File: config.mk
export PLATFORM = asap7
export DESIGN_NAME = scope_window_stats
export DESIGN_NICKNAME = d
export VERILOG_FILES = /design/src/rtl/scope_window_stats_pkg.sv /design/src/rtl/scope_window_stats_chan_extrema.sv /design/src/rtl/scope_window_stats.sv
export SDC_FILE = /design/constraint.sdc
export NUM_CORES = 1
export LEC_CHECK = 0
export BUFFER_PORTS_ARGS = -buffer_cell BUFx4_ASAP7_75t_R
export CAP_MARGIN = 20
export CORE_MARGIN = 3
export CORE_UTILIZATION = 61
export CORNER = TC
export CTS_CLUSTER_DIAMETER = 5
export DETAILED_ROUTE_END_ITERATION = 16
export PLACE_DENSITY = 0.91
export SETUP_SLACK_MARGIN = 30.0
export SYNTH_ARGS = -nofsm -noshare
export SYNTH_HDL_FRONTEND = slang
export SYNTH_SLANG_ARGS = --single-unit
File: constraint.sdc
# times in ps, capacitances in fF
create_clock -name clk_i -period 815 [get_ports clk_i]
set_input_delay 81.5 -clock clk_i [delete_from_list [all_inputs] [get_ports clk_i]]
set_output_delay 81.5 -clock clk_i [all_outputs]
set_load 5 [all_outputs]
File: src/rtl/scope_window_stats_pkg.sv
// ============================================================================
// scope_meas_pkg : shared types and helpers for scope_window_stats
// Revision 1.0 - initial release
// ============================================================================
`default_nettype none

package scope_meas_pkg;

  typedef enum logic [0:0] {
    IDLE = 1'b0,
    ACQ  = 1'b1
  } state_t;

  // Running-minimum seed: all-ones so any real sample compares lower.
  function automatic logic [63:0] min_seed(input int width);
    return (64'd1 << width) - 64'd1;
  endfunction

endpackage

`default_nettype wire

File: src/rtl/scope_window_stats_chan_extrema.sv
// ============================================================================
// chan_extrema : per-channel running max/min and published max/min/pp
// Revision 1.0 - initial release
// ============================================================================
`default_nettype none

module chan_extrema
  import scope_meas_pkg::*;
#(
  parameter int DATA_SIZE = 12
) (
  input  logic                 clk_i,
  input  logic                 rst_i,
  input  logic                 seed,
  input  logic                 update,
  input  logic                 publish,
  input  logic                 include_sample,
  input  logic [DATA_SIZE-1:0] sample,
  output logic [DATA_SIZE-1:0] volt_max,
  output logic [DATA_SIZE-1:0] volt_min,
  output logic [DATA_SIZE-1:0] volt_pp
);

  localparam logic [DATA_SIZE-1:0] MIN_SEED = DATA_SIZE'(min_seed(DATA_SIZE));

  logic [DATA_SIZE-1:0] run_max;
  logic [DATA_SIZE-1:0] run_min;
  logic [DATA_SIZE-1:0] next_max;
  logic [DATA_SIZE-1:0] next_min;
  logic [DATA_SIZE-1:0] pub_max;
  logic [DATA_SIZE-1:0] pub_min;

  // A trigger publishes the window without its own sample; saturation includes it.
  always_comb begin
    next_max = (sample > run_max) ? sample : run_max;
    next_min = (sample < run_min) ? sample : run_min;
    pub_max  = include_sample ? next_max : run_max;
    pub_min  = include_sample ? next_min : run_min;
  end

  always_ff @(posedge clk_i or posedge rst_i) begin
    if (rst_i) begin
      run_max  <= '0;
      run_min  <= MIN_SEED;
      volt_max <= '0;
      volt_min <= '0;
      volt_pp  <= '0;
    end else begin
      if (seed) begin
        run_max <= sample;
        run_min <= sample;
      end else if (update) begin
        run_max <= next_max;
        run_min <= next_min;
      end
      if (publish) begin
        volt_max <= pub_max;
        volt_min <= pub_min;
        volt_pp  <= pub_max - pub_min;
      end
    end
  end

endmodule

`default_nettype wire

File: src/rtl/scope_window_stats.sv
// ============================================================================
// scope_window_stats : multi-channel trigger-window max/min/pp and period
// Revision 1.0 - initial release
// ============================================================================
`default_nettype none

module scope_window_stats
  import scope_meas_pkg::*;
#(
  parameter int DATA_SIZE = 12,
  parameter int CH_NUM    = 2,
  parameter int PERIOD_W  = 20
) (
  input  logic                        clk_i,
  input  logic                        rst_i,
  input  logic                        sample_valid_i,
  input  logic [CH_NUM*DATA_SIZE-1:0] sample_data_i,
  input  logic                        trigger_i,
  output logic [CH_NUM*DATA_SIZE-1:0] volt_max_o,
  output logic [CH_NUM*DATA_SIZE-1:0] volt_min_o,
  output logic [CH_NUM*DATA_SIZE-1:0] volt_pp_o,
  output logic [PERIOD_W-1:0]         period_o,
  output logic                        timeout_o,
  output logic                        result_valid_o
);

  localparam logic [PERIOD_W-1:0] PERIOD_MAX  = '1;
  localparam logic [PERIOD_W-1:0] PERIOD_LAST = {{(PERIOD_W-1){1'b1}}, 1'b0};

  state_t              state;
  logic [PERIOD_W-1:0] count;
  logic                in_acq;
  logic                sat_hit;
  logic                seed;
  logic                update;
  logic                publish;

  // The next non-trigger sample would take the count to all-ones.
  always_comb begin
    in_acq  = (state == ACQ);
    sat_hit = (count == PERIOD_LAST);
    seed    = sample_valid_i && trigger_i;
    update  = sample_valid_i && !trigger_i && in_acq;
    publish = sample_valid_i && in_acq && (trigger_i || sat_hit);
  end

  always_ff @(posedge clk_i or posedge rst_i) begin
    if (rst_i) begin
      state          <= IDLE;
      count          <= '0;
      period_o       <= '0;
      timeout_o      <= 1'b0;
      result_valid_o <= 1'b0;
    end else begin
      result_valid_o <= 1'b0;
      if (sample_valid_i) begin
        if (!in_acq) begin
          if (trigger_i) begin
            count <= PERIOD_W'(1);
            state <= ACQ;
          end
        end else if (trigger_i) begin
          period_o       <= count;
          timeout_o      <= 1'b0;
          result_valid_o <= 1'b1;
          count          <= PERIOD_W'(1);
        end else if (sat_hit) begin
          period_o       <= PERIOD_MAX;
          timeout_o      <= 1'b1;
          result_valid_o <= 1'b1;
          count          <= '0;
          state          <= IDLE;
        end else begin
          count <= count + PERIOD_W'(1);
        end
      end
    end
  end

  for (genvar c = 0; c < CH_NUM; c++) begin : g_chan
    chan_extrema #(
      .DATA_SIZE (DATA_SIZE)
    ) u_chan (
      .clk_i          (clk_i),
      .rst_i          (rst_i),
      .seed           (seed),
      .update         (update),
      .publish        (publish),
      .include_sample (!trigger_i),
      .sample         (sample_data_i[c*DATA_SIZE +: DATA_SIZE]),
      .volt_max       (volt_max_o[c*DATA_SIZE +: DATA_SIZE]),
      .volt_min       (volt_min_o[c*DATA_SIZE +: DATA_SIZE]),
      .volt_pp        (volt_pp_o[c*DATA_SIZE +: DATA_SIZE])
    );
  end

endmodule

`default_nettype wire

# Yosys cells after proc, flatten, opt, wreduce, memory -nomap -nowiden
# Index checks and enable logic that the tools add are counted.
[word_totals]
ff_bits = 163
latch_bits = 0
ramBits = 0
mem_bits_ro = 0
wordCells = 67
memories = 0
[op_classes]
n_addsub = 3
mul = 0
div = 0
order_cmp = 4
n_eq_ne = 1
n_shift = 0
n_mux = 32
bitwise = 0
reduce_logical = 12
[ops]
columns = ["operator", "n"]
rows = [
  ["12-bit two-way mux", 16],
  ["20-bit two-way mux", 6],
  ["12-bit > comparator", 2],
  ["12-bit < comparator", 2],
  ["12-bit subtractor", 2],
  ["20-bit by 1-bit adder with 20-bit output, second input constant", 1],
  ["20-bit equality test, second input constant", 1],
  ["1-bit two-way mux", 10],
  ["2-bit nonzero test", 3],
  ["1-bit logical AND", 5],
  ["3-bit AND reduction", 1],
  ["2-bit AND reduction", 1],
  ["1-bit logical NOT", 1],
  ["1-bit logical OR", 1],
]

# Logic depth before layout (Yosys ltp)
# Gate-level depths: netlist of the first run.
[logic_depth]
word_depth = 5
mapped_depth = 16
ltp_nobuf = 14

# Modules after synthesis
# A second synthesis of the first run with hierarchy kept.
[hier_totals]
cells_unflattened = 1178
hier_area_um2 = 163.544
[by_module_without_submodules]
columns = ["mod", "instances", "cells_per_inst", "area_per_inst_um2"]
rows = [
  ["chan_extrema", 2, 499, 66.937],
  ["scope_window_stats", 1, 180, 29.670],
]

# Worst setup path after synthesis of the first run
# OpenSTA, ideal clock, no wires.
[synth_path]
path_type = "input to register"
start = "input sample_data_i[23]"
end = "register g_chan[1].u_chan.volt_pp[10]"
arrival_ps = 529.9
required_time_ps = 796.2
slack_ps = 266.3
path_stages = 16
cell_sequence = "BUFx2 XOR2x2 AND4x1 AND4x1 AO221x1 BUFx2 NAND2x1 OA21x2 INVx1 FAx1 AO21x1 OA211x2 OA211x2 OA21x2 XNOR2x1 OA21x2"
[synth_via]
elab_chain_len = 4
elab_cells_between_ends = 7
[synth_lines]
columns = ["item", "line", "text"]
rows = [
  ["from (decl)", "scope_window_stats.sv:17", "input logic [CH_NUM*DATA_SIZE-1:0] sample_data_i,"],
  ["12-bit > comparator", "scope_window_stats_chan_extrema.sv:35", "next_max = (sample > run_max) ? sample : run_max;"],
  ["12-bit two-way mux", "scope_window_stats_chan_extrema.sv:35", ""],
  ["12-bit two-way mux", "scope_window_stats_chan_extrema.sv:37", "pub_max = include_sample ? next_max : run_max;"],
  ["named net g_chan[1].u_chan.pub_max[1]", "scope_window_stats_chan_extrema.sv:30", "logic [DATA_SIZE-1:0] pub_max;"],
  ["12-bit subtractor", "scope_window_stats_chan_extrema.sv:59", "volt_pp <= pub_max - pub_min;"],
  ["to (signal assigned)", "scope_window_stats_chan_extrema.sv:59", ""],
  ["to (decl)", "scope_window_stats_chan_extrema.sv:21", "output logic [DATA_SIZE-1:0] volt_pp"],
]
# The timed path passes the listed nets, and every way through them passes these cells.
# A chain may end at the register's enable or synchronous reset.

# Worst setup path after layout of the first run
[layout_path]
start = "register g_chan[0].u_chan.run_min[4]"
end = "register g_chan[0].u_chan.volt_pp[10]"
[layout_via]
elab_chain_len = 4
[layout_lines]
columns = ["item", "line", "text"]
rows = [
  ["from (decl)", "scope_window_stats_chan_extrema.sv:27", "logic [DATA_SIZE-1:0] run_min;"],
  ["from (signal assigned)", "scope_window_stats_chan_extrema.sv:51", "run_min <= sample;"],
  ["from (signal assigned)", "scope_window_stats_chan_extrema.sv:54", "run_min <= next_min;"],
  ["12-bit < comparator", "scope_window_stats_chan_extrema.sv:36", "next_min = (sample < run_min) ? sample : run_min;"],
  ["12-bit two-way mux", "scope_window_stats_chan_extrema.sv:36", ""],
  ["12-bit two-way mux (*)", "scope_window_stats_chan_extrema.sv:38", "pub_min = include_sample ? next_min : run_min;"],
  ["12-bit subtractor (*)", "scope_window_stats_chan_extrema.sv:59", ""],
  ["to (signal assigned)", "scope_window_stats_chan_extrema.sv:59", ""],
  ["to (decl)", "scope_window_stats_chan_extrema.sv:21", ""],
]
# Every way passes the cells marked *; elsewhere a longest branch is shown, timed or not.

==> results of run 1 <==
## cell type report
| type | instances | area [um^2] |
|---|---|---|
| Clock inverter | 12 | 2.19 |
| Tap cell | 120 | 3.50 |
| Timing Repair Buffer | 126 | 12.8 |
| Sequential cell | 163 | 61.8 |
| Tie cell | 163 | 7.13 |
| Clock buffer | 20 | 3.85 |
| Fill cell | 1318 | 76.9 |
| Multi-Input combinational cell | 855 | 92.9 |
| Inverter | 148 | 6.53 |
## metal layers
layer / vias to the layer above / wire, um / part of all wire (%)
M1: 4550 / - / -
M2: 6914 / 1300 / 33
M3: 1133 / 1940 / 49
M4: 118 / 629 / 16
M5: 4 / 93 / 2.3
M6: 0 / 2 / 0.050
M7: - / 0 / 0
## critical path: cells and delay by family (launching register included)
family | cells | cell delay (ps)
compound gates | 6 | 207
flops | 1 | 98
fa+ha+maj | 1 | 27
xor+xnor | 2 | 76
buf+inv | 1 | 17
simple gates | 3 | 164
## per-stage QoR
| stage | instances | area, um^2 | hold slack [ps] | util (%) |
|---|---|---|---|---|
| 2_1_floorplan | 1417 | 175 | 56.0 | - |
| 3_3_place_gp | 1575 | 185 | 57.8 | 69.0 |
| 3_5_place_dp | 1575 | 185 | 59.2 | 69.0 |
| 4_1_cts | 1607 | 191 | 26.5 | 71.3 |
| 5_1_grt | 1607 | 191 | 23.0 | 71.3 |
| 6_report | 1607 | 191 | 26.6 | 71.3 |
## cells in the final DEF (no fill, tap or decap), types with 5 or more instances in the layout
cell	count
DFFASRHQNx1	163
TIEHIx1	163
INVx1	146
NAND2x1	128
BUFx4	122
OA21x2	113
AO21x1	74
AND3x1	70
NOR2x1	47
AND2x2	44
AOI21x1	39
OR3x1	38
XNOR2x2	36
OR2x2	29
XOR2x2	26
OR4x1	24
MAJx2	18
OAI21x1	18
BUFx10	18
OA211x2	17
AND4x1	12
AOI211x1	11
AO22x1	11
OR5x1	10
AOI221x1	10
AOI22x1	9
AO221x1	9
AO32x1	8
NOR3x1	7
OA33x2	7
AND5x1	6
XNOR2x1	6
OA31x2	5
## flip-flops by register name, indices dropped and copies added (netlist names)
name                    count
in_acq                      1
g_chan.u_chan.volt_min     24
g_chan.u_chan.run_max      24
period_o                   20
timeout_o                   1
g_chan.u_chan.volt_pp      24
count                      20
result_valid_o              1
g_chan.u_chan.run_min      24
g_chan.u_chan.volt_max     24
## power groups by stage
stage | clock (mW) | sequential [mW] | combinational (mW)
finish | 0.213 | 0.359 | 0.687
CTS | 0.213 | 0.358 | 0.688
global route | 0.220 | 0.363 | 0.714
floorplan | 0 | 0.339 | 0.579
global placement | 0 | 0.361 | 0.674
detailed placement | 0 | 0.363 | 0.683
## path summary, 6_finish.rpt
path | cells past startpoint | slack, ps | endpoint | startpoint
setup / recovery | 13 | 195 | g_chan[0].u_chan.volt_pp[10] | g_chan[0].u_chan.run_min[4]
min in group asynchronous | 2 | 30 | g_chan[0].u_chan.volt_pp[4] | rst_i
max in group asynchronous | 3 | 572 | g_chan[1].u_chan.run_min[9] | rst_i
hold / removal | 2 | 27 | g_chan[0].u_chan.run_min[6] | sample_data_i[6]
setup reg to reg | 13 | 195 | g_chan[0].u_chan.volt_pp[10] | g_chan[0].u_chan.run_min[4]
hold reg to reg | 1 | 59 | timeout_o | timeout_o
## cell families after synthesis
kind of cell             share of synthesized area, %
adder cells (fa/ha/maj)                          1.65
flip-flops                                       36.8
XOR/XNOR                                         6.65
AND/OR/NAND/NOR                                  22.9
AO/OA/AOI/OAI                                    24.1
other                                          0.0260
buffers and inverters                            7.86
## cell usage after synthesis, types with 11 or more instances
library cell,instances
OA211x2,17
AND2x2,44
OR2x2,29
AND4x1,12
BUFx2,77
MAJx2,18
NOR2x1,47
OA21x2,113
XNOR2x2,36
OAI21x1,18
AND3x1,70
DFFASRHQNx1,163
AO22x1,11
XOR2x2,26
NAND2x1,128
OR3x1,38
AOI21x1,39
INVx1,148
OR4x1,24
AO21x1,74
AOI211x1,11
==> impl_metrics.toml, run 1 <==
[run_status]
status = "finished clean"

[logic_synthesis]
yosysTopAreaCellShare_pct = 36.8
netlist-cell-type-count = 45
synthTopCellsByArea = "DFFASRHQNx1 (37%), OA21x2 (6.9%), NAND2x1 (6.7%)"
synth-warning-count = 1
netlist_area_um2 = 168
synth-seq-cells = 163
syn_area_per_cell_um2 = 0.134
synth_cells = 1255
synth_largest_area_cell = "DFFASRHQNx1"
synthArstFlopShare_pct = 100
synth_ff_type = "DFFASRHQNx1"
ys_seq_area_share_pct = 36.8

[pwr]
p_per_area_nw_per_um2 = 6600
seqPwrFrac_pct = 28.5
power.switching_mw = 0.526
p_leak_nw = 129
vdd_ir_drop_max_mv = 3.31
power_frac_clock_pct = 16.9
p_int_mw = 0.733
swShare_pct = 41.8
power_mw = 1.26
combPwrFrac_pct = 54.6

[setup_path]
cp_cell_sequence = "XNOR2x2 > AOI221x1 > AND5x1 > OR5x1 > AO32x1 > NOR2x1 > INVx1 > FAx1 > OAI21x1 > AO221x1 > AO32x1 > XOR2x1 > AO21x2"
worstPathArrival_ps = 687
crit_top_cell = "AO32x1"
crit_fanout = 22
critPathMaxStageDelay_ps = 98
critPathRequiredTime_ps = 882
cp-end-kind = "register"
worst_path_max_delay_cell = "OR5x1"
crit_type = "reg2reg"
cp-start-kind = "register"

[die]
core_area_um2 = 268
initial_core_util_pct = 62.7
die_y_um = 22.6
dieArea_um2 = 510
ios = 122
die_x_um = 22.6
rows = 60

[route]
drc = 0
drt_iter0_drc = 329
detail-route-antenna-nets = 0
vias_per_cell = 7.91
avgRoutedWirePerCell_um = 2.47
first_pass_iters = 4
wl_mm = 3.97
num_vias = 12700

[sta]
slew_viol_final = 0
worst_slew_pin_slew_ps = 285
hold_viol = 0
setup_viol = 0
finalSetupTns_ps = 0
fmax_ghz = 1.61
grt_setup_unrepaired = "no"
fin_ws_ps = 195
timing.slew.headroom_pct = 11.0
finalCritPeriodShare_pct = 76.1
period_needed_ps = 620
worst_clock_skew_ps = 8.06

[clock_network]
cts_resized = 0
clock-sinks = 163
insertion_delay_ps = 89
holdBufCountCts = 0
ctsLongestPathBuffers = 2
cts_tree = "done"
clk_pin_slew_ps = 22
root_buffer = "BUFx4"
cts_made_buffers = 17
cts_max_level = 4
cts_setup_buffers = 0

[placed_design]
place_congestion = 0.628
hpwlAfterDp_mm = 2.97
portBuffers = 121
place_ws_ps = 196

[global_route]
m3_usage_pct = 18.1
grtUsagem2_pct = 21.6
grtUsagem4_pct = 3.07
grt-busiest-layer = "M2"
grt_overflow_total = 0
grt_max_degree = 86
grtUsageTotal_pct = 9.14
first_global_vias = 11000
grt_first_pass_wirelength_mm = 6.07

[layout]
area_growth_pct = 13.6
layout.nets = 1504
drive_gt1_share_pct = 31.5
antenna_cells = 0

[job]
max_cap_viol_count = 0

[hold_path]
holdCritPathClass = "in2reg"
(Power assumes the default switching activity.)
==> run 2, diff against run 1 <==
--- a/config.mk
+++ b/config.mk
@@ -5,14 +5,15 @@
 export SDC_FILE = /design/constraint.sdc
 export NUM_CORES = 1
 export LEC_CHECK = 0
+export ABC_AREA = 1
 export BUFFER_PORTS_ARGS = -buffer_cell BUFx4_ASAP7_75t_R
 export CAP_MARGIN = 20
 export CORE_MARGIN = 3
-export CORE_UTILIZATION = 61
+export CORE_UTILIZATION = 62
 export CORNER = TC
 export CTS_CLUSTER_DIAMETER = 5
 export DETAILED_ROUTE_END_ITERATION = 16
-export PLACE_DENSITY = 0.91
+export PLACE_DENSITY = 0.92
 export SETUP_SLACK_MARGIN = 30.0
 export SYNTH_ARGS = -nofsm -noshare
 export SYNTH_HDL_FRONTEND = slang
==> constraint.sdc (replaced) <==
# times in ps, capacitances in fF
create_clock -name clk_i -period 610 [get_ports clk_i]
set_input_delay 61 -clock clk_i [delete_from_list [all_inputs] [get_ports clk_i]]
set_output_delay 61 -clock clk_i [all_outputs]
set_load 5 [all_outputs]
==> run 2 against run 1 <==
Compared with the run above:
- worst setup slack got worse by 140 ps
- clock-buffer cell count rose by 3
- maximum frequency rose by 11%
- cell count rose by 23%
- sequential power rose by 12%
- routed wire length rose by 11%
- via count rose by 13%
- die area rose by 11%
- sequential share of layout area fell by 4.2 points
- utilization fell by 1.0 points
- first-iteration DRC count rose by 27%
- non-clock buffer count rose by 18
- critical path type unchanged
- largest cell class unchanged
- highest routed layer is now M5
==> impl_metrics.toml, run 2 <==
[layout]
final_common_cell = "INVx1"
drive_gt1_share_pct = 21.8
ff_latch_area_um2 = 61.8
n_fill_cell = 1460
multi_input_area_um2 = 114
layout.nets = 1862
final_cell_mix = "INVx1 (277), NAND2x1 (200), DFFASRHQNx1 (163), TIEHIx1 (163), NOR2x1 (154)"
area_growth_pct = 11.4
utilization_pct = 70.2
antenna_cells = 0

[setup_path]
ff2ff_setup_slack_ps = 51
cp-end-kind = "register"
cp-start-kind = "register"
worstPathArrival_ps = 623
crit_type = "reg2reg"
critPathRequiredTime_ps = 674
crit_fanout = 13

[logic_synthesis]
synth-warning-count = 1
synth_ff_type = "DFFASRHQNx1"
synth-seq-cells = 163
yosys-top-cells-count = "INVx1 (280), NAND2x1 (200), DFFASRHQNx1 (163), NOR2x1 (154)"
netlist-cell-type-count = 39
syn_area_per_cell_um2 = 0.122
synth_largest_area_cell = "DFFASRHQNx1"
netlist_area_um2 = 196
ys_seq_area_share_pct = 31.5
yosys.cell_count.top_type = "INVx1"
yosysTopAreaCellShare_pct = 31.5
synthArstFlopShare_pct = 100
synthTopCellsByArea = "DFFASRHQNx1 (31%), NAND2x1 (8.9%), NOR2x1 (6.9%)"
synth_cells = 1604

[run_status]
status = "finished clean"

[sta]
finalCritPeriodShare_pct = 91.6
period_needed_ps = 559
grt_setup_unrepaired = "no"
fmax_ghz = 1.79
setup_viol = 0
timing.slew.headroom_pct = 35.5
fin_ws_ps = 50.9
worst_clock_skew_ps = 6.51
slew_viol_final = 0
hold_viol = 0
hold_slack_ps = 10.5
finalSetupTns_ps = 0
worst_slew_pin_slew_ps = 206

[die]
ios = 122
core_area_um2 = 312
initial_core_util_pct = 63.0
die_x_um = 23.8
dieArea_um2 = 566
die_y_um = 23.8
rows = 65

[pwr]
vdd_ir_drop_max_mv = 2.89
p_per_area_nw_per_um2 = 7060
p_leak_nw = 145

[clock_network]
cts_tree = "done"
cts_made_buffers = 17
clock-sinks = 163
root_buffer = "BUFx4"
ctsLongestPathBuffers = 2
insertion_delay_ps = 88
cts_resized = 0
clk_pin_slew_ps = 18
cts_max_level = 4

[route]
wl_m2_mm = 1.48
detail-route-antenna-nets = 0
dr_wl_m4_um = 605
drc = 0
wl_m3_mm = 2.20
drt_iter0_drc = 419
num_vias = 14400
avgRoutedWirePerCell_um = 2.23
first_pass_iters = 4
vias_per_cell = 7.28
wl_mm = 4.40

[global_route]
grtUsageTotal_pct = 9.32
grt_overflow_total = 0
grt_first_pass_wirelength_mm = 6.85
grt_max_degree = 107
first_global_vias = 12900

[placed_design]
hpwlAfterDp_mm = 3.45
place_ws_ps = 49.4
portBuffers = 121
place_congestion = 0.609

[job]
max_cap_viol_count = 0

[hold_path]
holdCritPathClass = "in2reg"
[run 2: final cells by class]
type                    count  share of cell area (%)
multi-input cells        1059                    52.0
flip-flops and latches    163                    28.2
repair buffers            144                    6.69
inverters                 284                    5.76
tie cells                 163                    3.26
clock buffers              23                    2.00
well taps                 130                    1.73
clock inverters             9                   0.380
[run 2: final timing paths]
| check | to | cells after the start | startpoint |
|---|---|---|---|
| setup / recovery | g_chan[0].u_chan.volt_pp[11] | 16 | g_chan[0].u_chan.run_max[7] |
| hold / removal | g_chan[1].u_chan.run_min[0] | 2 | sample_data_i[12] |
| setup reg to reg | g_chan[0].u_chan.volt_pp[11] | 16 | g_chan[0].u_chan.run_max[7] |
| hold reg to reg | g_chan[1].u_chan.volt_pp[7] | 1 | g_chan[1].u_chan.volt_pp[7] |
| max in group asynchronous | g_chan[0].u_chan.run_min[9] | 4 | rst_i |
| min in group asynchronous | g_chan[1].u_chan.volt_pp[9] | 3 | rst_i |
[run 2: layer usage]
metal / global-route usage, % / up-vias / part of all wire, %
M7: 0 / - / 0
M6: 0 / 0 / 0
M5: 1.99 / 0 / 2.4
M4: 2.90 / 104 / 14
M3: 19.1 / 1105 / 50
M2: 21.2 / 7828 / 34
M1: - / 5334 / -
[run 2: logic make-up (layout without fill, tap and decap cells)]
kind of cell / after synthesis / count (layout) / share of synthesized area, %
AOI/OAI and AO/OA: 425 / 425 / 24.4
DFF: 163 / 163 / 31.5
other: 1 / 163 / 0.0223
buffers and inverters: 381 / 460 / 10.6
adders and majority gates: 3 / 3 / 0.275
xor gates and xnor gates: 82 / 82 / 6.78
and+or+nand+nor: 549 / 549 / 26.4
[run 2: worst max-delay path, stage by stage, from the launching register on]
cell	delay, ps
DFFASRHQNx1	87
XOR2x2	43
NAND2x1	23
NOR2x1	24
NAND2x2	20
NOR2x1	16
AOI21x1	71
NAND2x1	32
AOI21x1	28
NOR2x1	29
XOR2x2	48
NOR2x1	19
NAND2x1	23
NOR2x1	18
NOR3x1	16
OAI21x1	15
NAND2x2	14
[run 2: report_power, final]
group          leakage (nW)  internal, mW  total, mW  switching (mW)
Sequential             27.8         0.348      0.401          0.0529
Combinational           109         0.345      0.863           0.518
Clock                  7.43         0.154      0.282           0.128
Total                   145         0.846       1.55           0.699
[run 2: metrics by stage]
| stage | instance area [um^2] | instances | total power, mW |
|---|---|---|---|
| after floorplan | 204 | 1766 | 1.11 |
| after global placement | 213 | 1938 | 1.25 |
| after detailed placement | 213 | 1938 | 1.26 |
| after CTS | 219 | 1971 | 1.54 |
| after global routing | 219 | 1975 | 1.60 |
| final | 219 | 1975 | 1.55 |
[run 2: what timing repair did]
item,in CTS,in global routing
setup buffers,0,4
endpoints found under the hold margin,4,0
hold buffers,1,0
endpoints found under the setup margin,0,1
==> run 3, diff against run 2 <==
--- a/config.mk
+++ b/config.mk
@@ -8,7 +8,6 @@
 export ABC_AREA = 1
 export BUFFER_PORTS_ARGS = -buffer_cell BUFx4_ASAP7_75t_R
 export CAP_MARGIN = 20
-export CORE_MARGIN = 3
 export CORE_UTILIZATION = 62
 export CORNER = TC
 export CTS_CLUSTER_DIAMETER = 5
==> run 3 against run 2 <==
Compared with the run above:
- die area down 31%
- total power down 0.29%
- first-iteration DRC count down 24%
- critical path depth unchanged
- non-clock buffer count down 4
- largest cell class unchanged
==> impl_metrics.toml, run 3 (synthesis gave the netlist of run 2 again) <==
[placed_design]
hpwlAfterDp_mm = 3.17
place_ws_ps = 49.4
portBuffers = 121
place_congestion = 0.573

[sta]
worst_clock_skew_ps = 6.28
worst_slew_pin_slew_ps = 230
fmax_ghz = 1.75
fin_ws_ps = 37.7
period_needed_ps = 572
slew_viol_final = 0
setup_viol = 0
hold_viol = 0
finalCritPeriodShare_pct = 93.8
timing.slew.headroom_pct = 28.0
grt_setup_unrepaired = "no"
hold_slack_ps = 9.86
finalSetupTns_ps = 0

[route]
num_vias = 14500
avgRoutedWirePerCell_um = 2.11
first_pass_iters = 5
drt_iter0_drc = 319
drc = 0
wl_mm = 4.17
vias_per_cell = 7.35
detail-route-antenna-nets = 0

[layout]
final_cell_mix = "INVx1 (277), NAND2x1 (200), DFFASRHQNx1 (163), TIEHIx1 (163), NOR2x1 (154)"
antenna_cells = 0
n_fill_cell = 1451
layout.nets = 1858
final_common_cell = "INVx1"
drive_gt1_share_pct = 21.6
area_growth_pct = 11.5
utilization_pct = 70.3

[setup_path]
reg2reg_depth = 16
worstPathArrival_ps = 638
cp_num_buf_inv = 0
crit_fanout = 13
crit_top_cell = "NOR2x1"
cp_cell_sequence = "XOR2x2 > NAND2x1 > NOR2x1 > NAND2x2 > NOR2x1 > AOI21x1 > NAND2x1 > AOI21x1 > NOR2x1 > XOR2x2 > NOR2x1 > NAND2x1 > AOI21x1 > NOR3x1 > OAI21x1 > NAND2x2"
cp-start-kind = "register"
critPathRequiredTime_ps = 676
crit_type = "reg2reg"
path_depth = 16
worst_path_max_delay_cell = "DFFASRHQNx1"
critPathMaxStageDelay_ps = 89
cp-end-kind = "register"
critPathTopFamily = "simple AND/OR/NAND/NOR gates"

[die]
rows = 65
die_x_um = 19.8
die_y_um = 19.8
ios = 122
initial_core_util_pct = 63.0
core_area_um2 = 312
dieArea_um2 = 392

[clock_network]
cts_max_level = 4
ctsLongestPathBuffers = 2
cts_made_buffers = 17
cts_tree = "done"
clk_pin_slew_ps = 19
root_buffer = "BUFx4"
cts_resized = 0
clock-sinks = 163
insertion_delay_ps = 87

[global_route]
first_global_vias = 12800
grt_max_degree = 107
grt_overflow_total = 0
grt_first_pass_wirelength_mm = 6.53
grtUsageTotal_pct = 12.9

[pwr]
p_per_area_nw_per_um2 = 7030
p_leak_nw = 144
vdd_ir_drop_max_mv = 2.68

[hold_path]
holdCritPathClass = "in2reg"
hold_depth = 2

[job]
max_cap_viol_count = 0

[run_status]
status = "finished clean"
-- run 3: cell count changes in the layout (fill, tap and decap cells not counted), moves of 2 or more --
cell,before,now
INVx4,3,5
BUFx3,17,14
INVx3,5,3
CKINVDCx5p33,0,2
-- run 3: metal layers --
metal  wire length, um  global-route usage (%)  vias to the layer above  part of all wire, %
M4                 646                    2.93                      113                   16
M7                   0                       0                        -                    0
M2                1360                    31.6                     7812                   33
M3                2050                    26.1                     1231                   49
M6                   0                       0                        0                    0
M5                 108                    2.69                        2                  2.6
M1                   -                       -                     5326                    -
-- run 3: where the power goes --
part | total [mW] | leakage (nW) | internal (mW) | switching, mW
clock | 0.280 | 7.26 | 0.145 | 0.135
sequential | 0.401 | 27.8 | 0.347 | 0.0531
combinational | 0.860 | 109 | 0.344 | 0.516
-- run 3: per-stage QoR --
step | power [mW] | cell area [um^2] | instances
final | 1.54 | 219 | 1971
after global placement | 1.24 | 213 | 1933
after global routing | 1.59 | 219 | 1971
after detailed placement | 1.26 | 213 | 1933
after floorplan | 1.11 | 204 | 1766
after CTS | 1.53 | 219 | 1965
-- run 3: area by class of cell --
type,instances,area (um^2),share of cell area (%)
clock inverters,11,1.75,0.799
flip-flops and latches,163,61.8,28.2
clock buffers,21,3.99,1.82
tie cells,163,7.13,3.25
repair buffers,140,14.2,6.50
multi-input cells,1059,114,51.9
inverters,284,12.6,5.76
well taps,130,3.79,1.73
-- run 3: worst paths after layout --
path	from	to	slack, ps
worst max-delay path	g_chan[0].u_chan.run_max[7]	g_chan[0].u_chan.volt_pp[10]	38
worst min-delay path	sample_data_i[12]	g_chan[1].u_chan.run_min[0]	10
worst max register to register	g_chan[0].u_chan.run_max[7]	g_chan[0].u_chan.volt_pp[10]	38
worst min register to register	g_chan[0].u_chan.volt_pp[4]	g_chan[0].u_chan.volt_pp[4]	58
max in group asynchronous	rst_i	g_chan[1].u_chan.run_min[3]	458
min in group asynchronous	rst_i	period_o[16]	17
-- run 3: what timing repair did --
item,4_1_cts,5_1_grt
setup buffers,0,5
endpoints found under the setup margin,0,1
endpoints found under the hold margin,0,1
hold buffers,0,1
